===== src/rtl/mips_pkg.sv =====
// Shared definitions for the instruction-fetch path: word/address widths,
// default reset vector and the queued fetch-entry layout.
package mips_pkg;

   localparam int WORD_W  = 32;
   localparam int IMEM_AW = 6;
   localparam int ENTRY_W = 2 * WORD_W;

   localparam logic [WORD_W-1:0] RESET_PC_DEF = 32'h0000_0000;

   typedef struct packed {
      logic [WORD_W-1:0] pc;
      logic [WORD_W-1:0] instr;
   } fetch_entry_t;

endpackage


===== src/rtl/fetch_unit_if.sv =====
// Push/pop channel between the fetch controller and its instruction queue.
interface fetch_fifo_if #(parameter int DEPTH = 4);
   import mips_pkg::*;

   logic         push;
   logic         pop;
   logic         flush;
   fetch_entry_t wdata;
   fetch_entry_t rdata;
   logic         full;
   logic         empty;

   modport ctrl (output push, pop, flush, wdata, input  rdata, full, empty);
   modport fifo (input  push, pop, flush, wdata, output rdata, full, empty);

endinterface


===== src/rtl/fetch_fifo.sv =====
// Fall-through instruction queue: head entry is visible combinationally,
// flush clears pointers and count and overrides push/pop on the same edge.
module fetch_fifo
   import mips_pkg::*;
#(
   parameter int DEPTH = 4
)
(
   input  logic       clk,
   input  logic       reset,
   fetch_fifo_if.fifo fifo_bus
);

   localparam int PW = $clog2(DEPTH);
   localparam logic [PW:0] DEPTH_C = (PW+1)'(DEPTH);

   fetch_entry_t  mem_q [DEPTH];
   logic [PW-1:0] head_q, head_d;
   logic [PW-1:0] tail_q, tail_d;
   logic [PW:0]   count_q, count_d;
   logic          do_push;
   logic          do_pop;

   assign fifo_bus.full  = (count_q == DEPTH_C);
   assign fifo_bus.empty = (count_q == '0);
   assign fifo_bus.rdata = mem_q[head_q];

   // A push into a full queue is dropped even when a pop frees a slot this edge.
   assign do_push = fifo_bus.push && !fifo_bus.full  && !fifo_bus.flush;
   assign do_pop  = fifo_bus.pop  && !fifo_bus.empty && !fifo_bus.flush;

   always_comb begin
      head_d  = head_q;
      tail_d  = tail_q;
      count_d = count_q;
      if (fifo_bus.flush) begin
         head_d  = '0;
         tail_d  = '0;
         count_d = '0;
      end else begin
         if (do_push) tail_d = tail_q + 1'b1;
         if (do_pop)  head_d = head_q + 1'b1;
         case ({do_push, do_pop})
            2'b10:   count_d = count_q + 1'b1;
            2'b01:   count_d = count_q - 1'b1;
            default: count_d = count_q;
         endcase
      end
   end

   always_ff @(posedge clk) begin
      if (reset) begin
         head_q  <= '0;
         tail_q  <= '0;
         count_q <= '0;
      end else begin
         head_q  <= head_d;
         tail_q  <= tail_d;
         count_q <= count_d;
      end
   end

   always_ff @(posedge clk) begin
      if (do_push) mem_q[tail_q] <= fifo_bus.wdata;
   end

endmodule


===== src/rtl/fetch_unit.sv =====
// Instruction fetch: walks fetch_pc through a combinational instruction memory,
// buffering {pc, instr} pairs in a queue that decode drains; redirects flush it.
module fetch_unit
   import mips_pkg::*;
#(
   parameter int                DEPTH    = 4,
   parameter logic [WORD_W-1:0] RESET_PC = RESET_PC_DEF
)
(
   input  logic               clk,
   input  logic               reset,
   output logic [IMEM_AW-1:0] imem_addr,
   input  logic [WORD_W-1:0]  imem_instr,
   input  logic               redirect_valid,
   input  logic [WORD_W-1:0]  redirect_pc,
   output logic               out_valid,
   output logic [WORD_W-1:0]  out_instr,
   output logic [WORD_W-1:0]  out_pc,
   input  logic               out_ready
);

   fetch_fifo_if #(.DEPTH(DEPTH)) fifo_bus ();

   logic [WORD_W-1:0] fetch_pc_q, fetch_pc_d;
   logic              push_w;

   assign imem_addr = fetch_pc_q[7:2];

   // A pending redirect hides the head and blocks fetching into the stale stream.
   assign push_w    = !fifo_bus.full && !redirect_valid;
   assign out_valid = !fifo_bus.empty && !redirect_valid;
   assign out_instr = fifo_bus.rdata.instr;
   assign out_pc    = fifo_bus.rdata.pc;

   assign fifo_bus.push  = push_w;
   assign fifo_bus.pop   = out_valid && out_ready;
   assign fifo_bus.flush = redirect_valid;
   assign fifo_bus.wdata = '{pc: fetch_pc_q, instr: imem_instr};

   always_comb begin
      fetch_pc_d = fetch_pc_q;
      if (redirect_valid) begin
         fetch_pc_d = redirect_pc & ~32'h0000_0003;
      end else if (push_w) begin
         fetch_pc_d = fetch_pc_q + 32'd4;
      end
   end

   always_ff @(posedge clk) begin
      if (reset) begin
         fetch_pc_q <= RESET_PC;
      end else begin
         fetch_pc_q <= fetch_pc_d;
      end
   end

   fetch_fifo #(.DEPTH(DEPTH)) u_fifo (
      .clk      (clk),
      .reset    (reset),
      .fifo_bus (fifo_bus.fifo)
   );

endmodule

===== config.mk =====
export PLATFORM = asap7
export DESIGN_NAME = fetch_unit
export DESIGN_NICKNAME = d
export VERILOG_FILES = /design/src/rtl/mips_pkg.sv /design/src/rtl/fetch_unit_if.sv /design/src/rtl/fetch_fifo.sv /design/src/rtl/fetch_unit.sv
export SDC_FILE = /design/constraint.sdc
export NUM_CORES = 1
export LEC_CHECK = 0
export ABC_AREA = 1
export BUFFER_PORTS_ARGS = -buffer_cell BUFx2_ASAP7_75t_R
export CAP_MARGIN = 20
export CORE_MARGIN = 0.75
export CORE_UTILIZATION = 54
export CORNER = WC
export DETAILED_ROUTE_END_ITERATION = 6
export PLACE_DENSITY = 0.75
export REMOVE_ABC_BUFFERS = 1
export SYNTH_ARGS = -nofsm -noshare
export SYNTH_HDL_FRONTEND = slang
export SYNTH_SLANG_ARGS = --single-unit

===== constraint.sdc =====
# times in ps, capacitances in fF
create_clock -name clk -period 830 [get_ports clk]
set_input_delay 41.5 -clock clk [delete_from_list [all_inputs] [get_ports clk]]
set_output_delay 41.5 -clock clk [all_outputs]
set_load 1 [all_outputs]

==> results of run 1 <==
## metrics by stage
stage | setup WS (ps) | util | instances | total power, mW
4_1_cts | 130 | 0.641 | 1980 | 0.872
5_1_grt | 97.9 | 0.642 | 1985 | 0.896
3_5_place_dp | 262 | 0.568 | 1690 | 0.594
3_3_place_gp | 263 | 0.568 | 1690 | 0.593
2_1_floorplan | -566 | - | 1401 | 0.567
6_report | 124 | 0.642 | 1985 | 0.870
## metal layers
layer	global-route usage	vias up
M1	-	5661
M2	0.253	7381
M3	0.228	693
M4	0.0249	108
M5	0.0195	0
M6	0	0
M7	0	-
## cell usage in the layout, fill, tap and decap left out, drive strengths merged, types with 2 or more instances in the layout
master / Yosys / final
AND2: 6 / 6
AND3: 8 / 8
AO21: 500 / 500
AO22: 9 / 9
AOI21: 31 / 31
AOI22: 17 / 17
BUF: 113 / 444
DFFHQN: 287 / 287
INV: 52 / 54
NAND2: 122 / 122
NAND3: 11 / 11
NOR2: 305 / 305
OA21: 16 / 16
OAI21: 18 / 18
OR2: 5 / 5
OR3: 5 / 5
TIELO: 1 / 2
XOR2: 2 / 2
## cell families (layout without fill, tap and decap cells)
family / after synthesis / in the layout / share of synthesized area
AOI/OAI and AO/OA: 594 / 594 / 0.286
xor gates and xnor gates: 3 / 3 / 0.00249
buffers and inverters: 165 / 498 / 0.0601
DFF: 287 / 287 / 0.434
other: 1 / 2 / 0.000227
and+or+nand+nor: 463 / 463 / 0.217
## worst paths after layout
kind	startpoint	to	slack (ps)	cells after the start
worst max-delay path	flip-flop	out_pc[11]	124	5
worst min-delay path	redirect_valid	u_fifo.tail_q[0]	13	5
worst max register to register	u_fifo.count_q[0]	u_fifo.mem_q[0][1]	206	9
worst min register to register	u_fifo.head_q[1]	flip-flop	104	2
## registers in the layout (all words and copies together), names as in the netlist, named ones only
| register | count |
|---|---|
| u_fifo.mem_q | 248 |
| fetch_pc_q | 30 |
| u_fifo.count_q | 3 |
| u_fifo.head_q | 2 |
| u_fifo.tail_q | 2 |
## cell type report
type / count / area (um^2) / area share
Clock buffer: 62 / 8.88 / 0.0394
Timing Repair Buffer: 382 / 28.5 / 0.126
Sequential cell: 287 / 83.7 / 0.372
Tie cell: 2 / 0.0875 / 0.000388
Tap cell: 138 / 4.02 / 0.0179
Inverter: 52 / 2.36 / 0.0105
Multi-Input combinational cell: 1060 / 97.6 / 0.433
Clock inverter: 2 / 0.146 / 0.000647
## cell usage after synthesis, types with 8 or more instances
| cell type | count | area [um^2] |
|---|---|---|
| NOR2x1 | 299 | 26.2 |
| NAND2x1 | 119 | 10.4 |
| INVx1 | 51 | 2.23 |
| AOI21x1 | 31 | 3.62 |
| BUFx2 | 62 | 4.52 |
| NAND3x1 | 11 | 1.76 |
| BUFx3 | 43 | 3.76 |
| DFFHQNx1 | 287 | 83.7 |
| AOI22x1 | 17 | 2.48 |
| OAI21x1 | 18 | 2.10 |
| AO21x1 | 500 | 43.7 |
| AND3x1 | 8 | 0.700 |
| AO22x1 | 9 | 1.18 |
| OA21x2 | 16 | 1.63 |
## power groups by stage
stage	combinational, mW	sequential [mW]	clock [mW]
after floorplan	0.116	0.450	0
after global placement	0.140	0.453	0
after detailed placement	0.141	0.454	0
after CTS	0.160	0.444	0.268
after global routing	0.170	0.447	0.279
final	0.161	0.444	0.265
## worst min-delay path, cell delays in order
cell     delay (ps)
BUFx2            20
BUFx2            38
NOR2x2           27
NAND2x2          24
AOI21x1          18
## what timing repair did
action | in CTS | in global routing
gates resized for setup | 0 | 0
hold buffers | 226 | 5
endpoints found under the hold margin | 165 | 5
setup buffers | 0 | 0
==> out/results.ini, run 1 <==
[outcome]
status = completed

[synthesis]
synthesis.instances = 1513
yosys_warning_total = 1
syn_area_um2 = 193
avgSynthCellArea_um2 = 0.127
dominantRegCellSynth = DFFHQNx1
synth.lib_cells_used.distinct = 29
async_reset_ff_frac = 0
yosys_register_bits = 287
seq_area_frac_synth = 0.434

[setup_path]
worst-endpoint-arrival_ps = 664
most_prevalent_standard_cell_on_the_critical_path = AO21x1
cp_slowest_cell = DFFHQNx3
cp_top_family = flip-flops
critical_path.n_buffers_inverters = 2
slowest_delay_ps = 172
critical_path.cell_chain = BUFx5 > AO21x1 > AO21x1 > NAND2x1 > BUFx2
worstPathMaxFanout = 94
endpoint_kind = primary output
start_kind = flip-flop
worst-endpoint-required_ps = 789
path_class = reg2out

[global_route]
global_route.usage.total = 0.108
grt_pass1_vias = 13200
first_pass_grt_wire_length_mm = 6.05
grt.overflow.total = 0
grt_max_degree = 95

[timing]
timing.setup.tns_ps = 0
final_hold_viol_count = 0
maxSlewHeadroom = 0.0491
period_share = 0.850
setup_repair_after_global_routing_missed_its_margin = false
worst_clock_skew_ps = 10.6
setup_viol = 0
drv_slew = 0
worst_pin_slew_ps = 304
layout_min_cycle_time_ps = 706
final.hold.worst_slack_ps = 12.6
max_freq_ghz = 1.42

[cts]
clock_path_buffers = 3
clk_pin_slew_ps = 24
clk-insertion-delay-late_ps = 137
cts_made_buffers = 37
htree_levels = 2
tritoncts = built
clk_tree_root_cell = BUFx4
tritoncts_num_sinks = 287

[floorplanning]
dieArea_um2 = 416
floorplan.rows = 69
start_util = 0.549
floorplan.die.height_um = 20.4
core_area_um2 = 351
i_o_pin_count = 139
floorplan.die.width_um = 20.4

[finish]
antenna-diode-count = 0
final_layout_size_suffix_gt1_frac = 0.266
syn_to_final_growth_pct = 16.8
finalInstanceArea_um2 = 225
number_of_fill_cells_in_the_layout = 1872
design.final.nets = 1890

[power]
total_leakage_power_nw = 2660
power.share.sequential = 0.510
internal-power_mw = 0.658
vdd_drop_max_mv = 1.17
power_switching_mw = 0.209
power_density_nw_per_um2 = 3860
sw_frac_of_total = 0.241
power_frac_clock = 0.305
power.combinational.fraction = 0.185

[placed_design]
post_detail_place_hpwl_mm = 2.23
placed_cell_area_um2 = 199
gpl.final_weighted_congestion = 0.556
port_buffers = 134

[drt]
drt-vias-per-instance = 6.97
antenna_violating_nets_post_route = 0
detailedRoute.firstIterationViolations = 244
m3RoutedLength_mm = 1.83
drc_errors = 0
drt_wl_total_mm = 3.74
top_metal_used = M5
firstDrtPassIters = 4
routedLengthm2_mm = 1.49
dr_wl_m4_um = 328
vias = 13800
wl_per_cell_um = 1.88

[worst_hold_path]
worstHoldPathType = in2reg

[job]
cap_violations = 0

Note: power is estimated with default switching activity, not from simulation.
==> run 2: changes to the inputs <==
==> constraint.sdc (replaced) <==
# times in ps, capacitances in fF
create_clock -name clk -period 920 [get_ports clk]
set_input_delay 46 -clock clk [delete_from_list [all_inputs] [get_ports clk]]
set_output_delay 46 -clock clk [all_outputs]
set_load 1 [all_outputs]
==> out/results.ini, run 2 (synthesized netlist as in run 1, its figures left out) <==
[drt]
detailedRoute.firstIterationViolations = 237
vias = 13600
firstDrtPassIters = 4
drc_errors = 0
drt_wl_total_mm = 3.72
antenna_violating_nets_post_route = 0
drt-vias-per-instance = 7.08
wl_per_cell_um = 1.93

[setup_path]
worst-endpoint-required_ps = 874
path_class = reg2out
worst-endpoint-arrival_ps = 685
ff2ff_setup_slack_ps = 313
endpoint_kind = primary output
start_kind = flip-flop
worstPathMaxFanout = 54
most_prevalent_standard_cell_on_the_critical_path = AO21x1
cp_slowest_cell = DFFHQNx3
cp_top_family = buffers and inverters
critical_path.n_buffers_inverters = 3
slowest_delay_ps = 172
critical_path.cell_chain = INVx4 > BUFx5 > AO21x1 > AO21x1 > NAND2x1 > BUFx2

[finish]
most-common-layout-cells = 500 x AO21x1, 334 x BUFx2, 299 x NOR2x1
layout_commonest_cell = AO21x1
biggestRegsByFlops = u_fifo.mem_q (248), fetch_pc_q (30), u_fifo.count_q (3)
antenna-diode-count = 0
syn_to_final_growth_pct = 14.2
design.final.nets = 1837
final_layout_size_suffix_gt1_frac = 0.242
number_of_fill_cells_in_the_layout = 1875
finalInstanceArea_um2 = 220
largest_register_ff_count = 248
largest_register = u_fifo.mem_q
final_non_filler_cell_total = 1927

[power]
power.combinational.fraction = 0.183
power_switching_mw = 0.184
power_density_nw_per_um2 = 3450
sw_frac_of_total = 0.243
total_leakage_power_nw = 2560
vdd_drop_max_mv = 1.01
design_power_total_mw = 0.760
power.share.sequential = 0.527
power_frac_clock = 0.290
internal-power_mw = 0.573

[cts]
htree_levels = 2
tritoncts = built
cts_made_buffers = 37
clk_tree_root_cell = BUFx4
post_cts_resized = 0
clock_path_buffers = 3
clk_pin_slew_ps = 22
tritoncts_num_sinks = 287
clk-insertion-delay-late_ps = 135

[timing]
worst_pin_slew_ps = 261
final_hold_viol_count = 0
period_share = 0.795
setup_viol = 0
layout_min_cycle_time_ps = 731
maxSlewHeadroom = 0.186
setup_repair_after_global_routing_missed_its_margin = false
drv_slew = 0
worst_clock_skew_ps = 11.0
max_freq_ghz = 1.37

[job]
cap_violations = 0

[global_route]
grt.overflow.total = 0
first_pass_grt_wire_length_mm = 5.97
grt_max_degree = 71
global_route.usage.total = 0.107
grt_pass1_vias = 12700

[floorplanning]
floorplan.die.height_um = 20.4
floorplan.rows = 69
i_o_pin_count = 139
core_area_um2 = 351
start_util = 0.549
dieArea_um2 = 416
floorplan.die.width_um = 20.4

[placed_design]
place.detailed.instances = 1690
port_buffers = 134
post_detail_place_hpwl_mm = 2.21
gpl.final_weighted_congestion = 0.560
placed_cell_area_um2 = 199

[worst_hold_path]
worstHoldPathType = in2reg

[outcome]
status = completed

-- run 2: changes by cell type in the layout (fill, tap and decap cells not counted) --
cell,change
INVx3,-2
BUFx6f,-5
BUFx2,-46
BUFx5,+4
BUFx8,-2
INVx5,+1
BUFx4f,-4
BUFx3,-2
BUFx10,-2
-- run 2: metrics by stage --
| stage | util | hold WS (ps) | worst slack [ps] | TNS, ps |
|---|---|---|---|---|
| final | 0.627 | 6.33 | 189 | 0 |
| after global routing | 0.627 | 0.113 | 163 | 0 |
| after CTS | 0.621 | 0.00816 | 195 | 0 |
| after detailed placement | 0.567 | 86.6 | 341 | 0 |
| after global placement | 0.567 | 86.7 | 347 | 0 |
| after floorplan | - | 37.3 | -481 | -29804 |
-- run 2: layer usage --
metal / wire (um) / track usage
M2: 1490 / 0.257
M3: 1810 / 0.220
M4: 327 / 0.0252
M5: 87 / 0.0190
M6: 0 / 0
M7: 0 / 0
-- run 2: tightest hold or removal path, stage by stage --
cell      delay, ps
BUFx2            19
BUFx2            31
AOI211x1         29
OAI21x1          20
AOI21x1          14
-- run 2: power by group through the flow --
stage | clock network, mW | registers (mW) | logic (mW)
6_report | 0.221 | 0.400 | 0.139
3_3_place_gp | 0 | 0.409 | 0.126
4_1_cts | 0.222 | 0.400 | 0.137
3_5_place_dp | 0 | 0.409 | 0.127
2_1_floorplan | 0 | 0.406 | 0.105
5_1_grt | 0.233 | 0.403 | 0.147
-- run 2: worst paths after layout --
| check | start | end | depth (start not counted) |
|---|---|---|---|
| worst max-delay path | flip-flop | out_instr[20] | 6 |
| worst min-delay path | out_ready | u_fifo.count_q[2] | 5 |
| worst max register to register | u_fifo.count_q[0] | u_fifo.mem_q[0][15] | 9 |
| worst min register to register | u_fifo.head_q[1] | flip-flop | 2 |
-- run 2: what timing repair did --
action,in CTS,in global routing
hold buffers,147,31
setup buffers,0,0
hold endpoints to repair,164,107
-- run 2: cell type report --
type / instances / area (um^2) / area share
tie: 2 / 0.0875 / 0.000397
timing repair buffer: 329 / 24.4 / 0.111
multi-input combinational: 1060 / 97.6 / 0.443
tap: 138 / 4.02 / 0.0183
clock buffer: 58 / 7.95 / 0.0361
inverter: 52 / 2.36 / 0.0107
sequential: 287 / 83.7 / 0.380
clock inverter: 1 / 0.102 / 0.000463
==> run 3: changes to the inputs <==
==> constraint.sdc (replaced) <==
# times in ps, capacitances in fF
create_clock -name clk -period 750 [get_ports clk]
set_input_delay 37.5 -clock clk [delete_from_list [all_inputs] [get_ports clk]]
set_output_delay 37.5 -clock clk [all_outputs]
set_load 1 [all_outputs]
==> out/results.ini, run 3 (synthesized netlist as in run 1, its figures left out) <==
[setup_path]
cp_slowest_cell = DFFHQNx3
endpoint_kind = primary output
worstPathMaxFanout = 61
most_prevalent_standard_cell_on_the_critical_path = AO21x1
worst-endpoint-arrival_ps = 656
critical_path.cell_chain = INVx4 > BUFx6f > AO21x1 > AO21x1 > NAND2x1 > BUFx2
cp_top_family = buffers and inverters
start_kind = flip-flop
ff2ff_setup_slack_ps = 160
path_class = reg2out
slowest_delay_ps = 161
reg2regPathDepth = 9
worst-endpoint-required_ps = 713
reg2reg_to = u_fifo.mem_q[2][23]
worst_r2r_startpoint = u_fifo.count_q[0]
critical_path.n_buffers_inverters = 3

[timing]
setup_repair_after_global_routing_missed_its_margin = false
setup_viol = 0
worst_clock_skew_ps = 9.27
layout_min_cycle_time_ps = 694
final_hold_viol_count = 0
maxSlewHeadroom = 0.238
final.setup.worst_slack_ps = 56.3
period_share = 0.925
drv_slew = 0
max_freq_ghz = 1.44
worst_pin_slew_ps = 244

[cts]
cts_setup_buffers = 0
clk_pin_slew_ps = 22
cts_made_buffers = 37
clk_tree_root_cell = BUFx4
clock_path_buffers = 3
clk-insertion-delay-late_ps = 137
htree_levels = 2
cts_stage_hold_buffer_count = 231
tritoncts_num_sinks = 287
tritoncts = built
post_cts_resized = 0

[floorplanning]
core_area_um2 = 351
dieArea_um2 = 416
floorplan.rows = 69
start_util = 0.549
floorplan.die.width_um = 20.4
floorplan.die.height_um = 20.4
i_o_pin_count = 139

[global_route]
global_route.usage.total = 0.111
first_pass_grt_wire_length_mm = 6.17
grt_pass1_vias = 13200
grt.overflow.total = 0
grt_max_degree = 66

[worst_hold_path]
holdPathStages = 5
worstHoldPathType = in2reg
hold_path.startpoint = redirect_valid
hold_path_end = u_fifo.tail_q[0]

[outcome]
status = completed

[drt]
drc_errors = 0
drt-vias-per-instance = 6.96
detailedRoute.firstIterationViolations = 322
firstDrtPassIters = 4
antenna_violating_nets_post_route = 0
vias = 13900
wl_per_cell_um = 1.91
drt_wl_total_mm = 3.81

[job]
cap_violations = 0

[placed_design]
port_buffers = 134
detailedPlace.worstSlack_ps = 198
gpl.final_weighted_congestion = 0.552
post_detail_place_hpwl_mm = 2.31

[finish]
most-common-layout-cells = 500 x AO21x1, 388 x BUFx2, 299 x NOR2x1
fin_util = 0.644
biggestRegsByFlops = u_fifo.mem_q (248), fetch_pc_q (30), u_fifo.count_q (3)
syn_to_final_growth_pct = 17.2
largest_register_ff_count = 248
largest_register = u_fifo.mem_q
final_layout_size_suffix_gt1_frac = 0.270
layout_commonest_cell = AO21x1
design.final.nets = 1902
antenna-diode-count = 0

[power]
power_density_nw_per_um2 = 4210
vdd_drop_max_mv = 1.44
total_leakage_power_nw = 2680

==> run 3: power breakdown <==
part / internal [mW] / switching [mW] / total, mW
sequential: 0.451 / 0.0396 / 0.491
combinational: 0.109 / 0.0694 / 0.180
clock: 0.158 / 0.123 / 0.280
==> run 3: metal layers <==
layer	wire length, um	share of wire	up-vias	track usage
M2	1550	0.41	7461	0.264
M1	-	-	5684	-
M6	0	0	0	0
M4	310	0.081	118	0.0249
M5	100	0.026	0	0.0213
M3	1850	0.49	629	0.229
M7	0	0	-	0
==> run 3: through the flow <==
step	setup TNS [ps]	hold WS [ps]	std cells	area [um^2]	total power [mW]
floorplan	-46880	28.8	1401	184	0.627
global placement	0	77.5	1702	201	0.657
detailed placement	0	77.8	1702	201	0.659
CTS	0	3.50	1996	226	0.954
global route	0	3.29	1996	226	0.981
finish	0	9.04	1996	226	0.951
==> run 3: final cells by class <==
class,instances,area [um^2]
Fill cell,1873,125
Multi-Input combinational cell,1060,97.6
Sequential cell,287,83.7
Timing Repair Buffer,394,29.7
Clock buffer,61,8.37
Tap cell,138,4.02
Inverter,52,2.36
Clock inverter,2,0.146
Tie cell,2,0.0875
==> run 3: worst max path at each step <==
stage | endpoint | cells after the start | start
6_report | out_pc[19] | 6 | flip-flop
5_1_grt | out_instr[1] | 6 | flip-flop
4_1_cts | out_instr[5] | 6 | flip-flop
3_5_place_dp | u_fifo.mem_q[2][31] | 8 | u_fifo.count_q[0]
3_3_place_gp | u_fifo.mem_q[2][23] | 8 | u_fifo.count_q[0]
2_1_floorplan | out_instr[0] | 4 | flip-flop
==> run 3: worst register-to-register path: stages (launching register included) <==
cell	delay, ps
DFFHQNx1	106
NAND2x2	43
NOR2x2	33
NOR2x2	35
NAND2x2	31
NOR2x2	115
BUFx2	119
NOR2x1	34
AO21x1	37
BUFx2	29
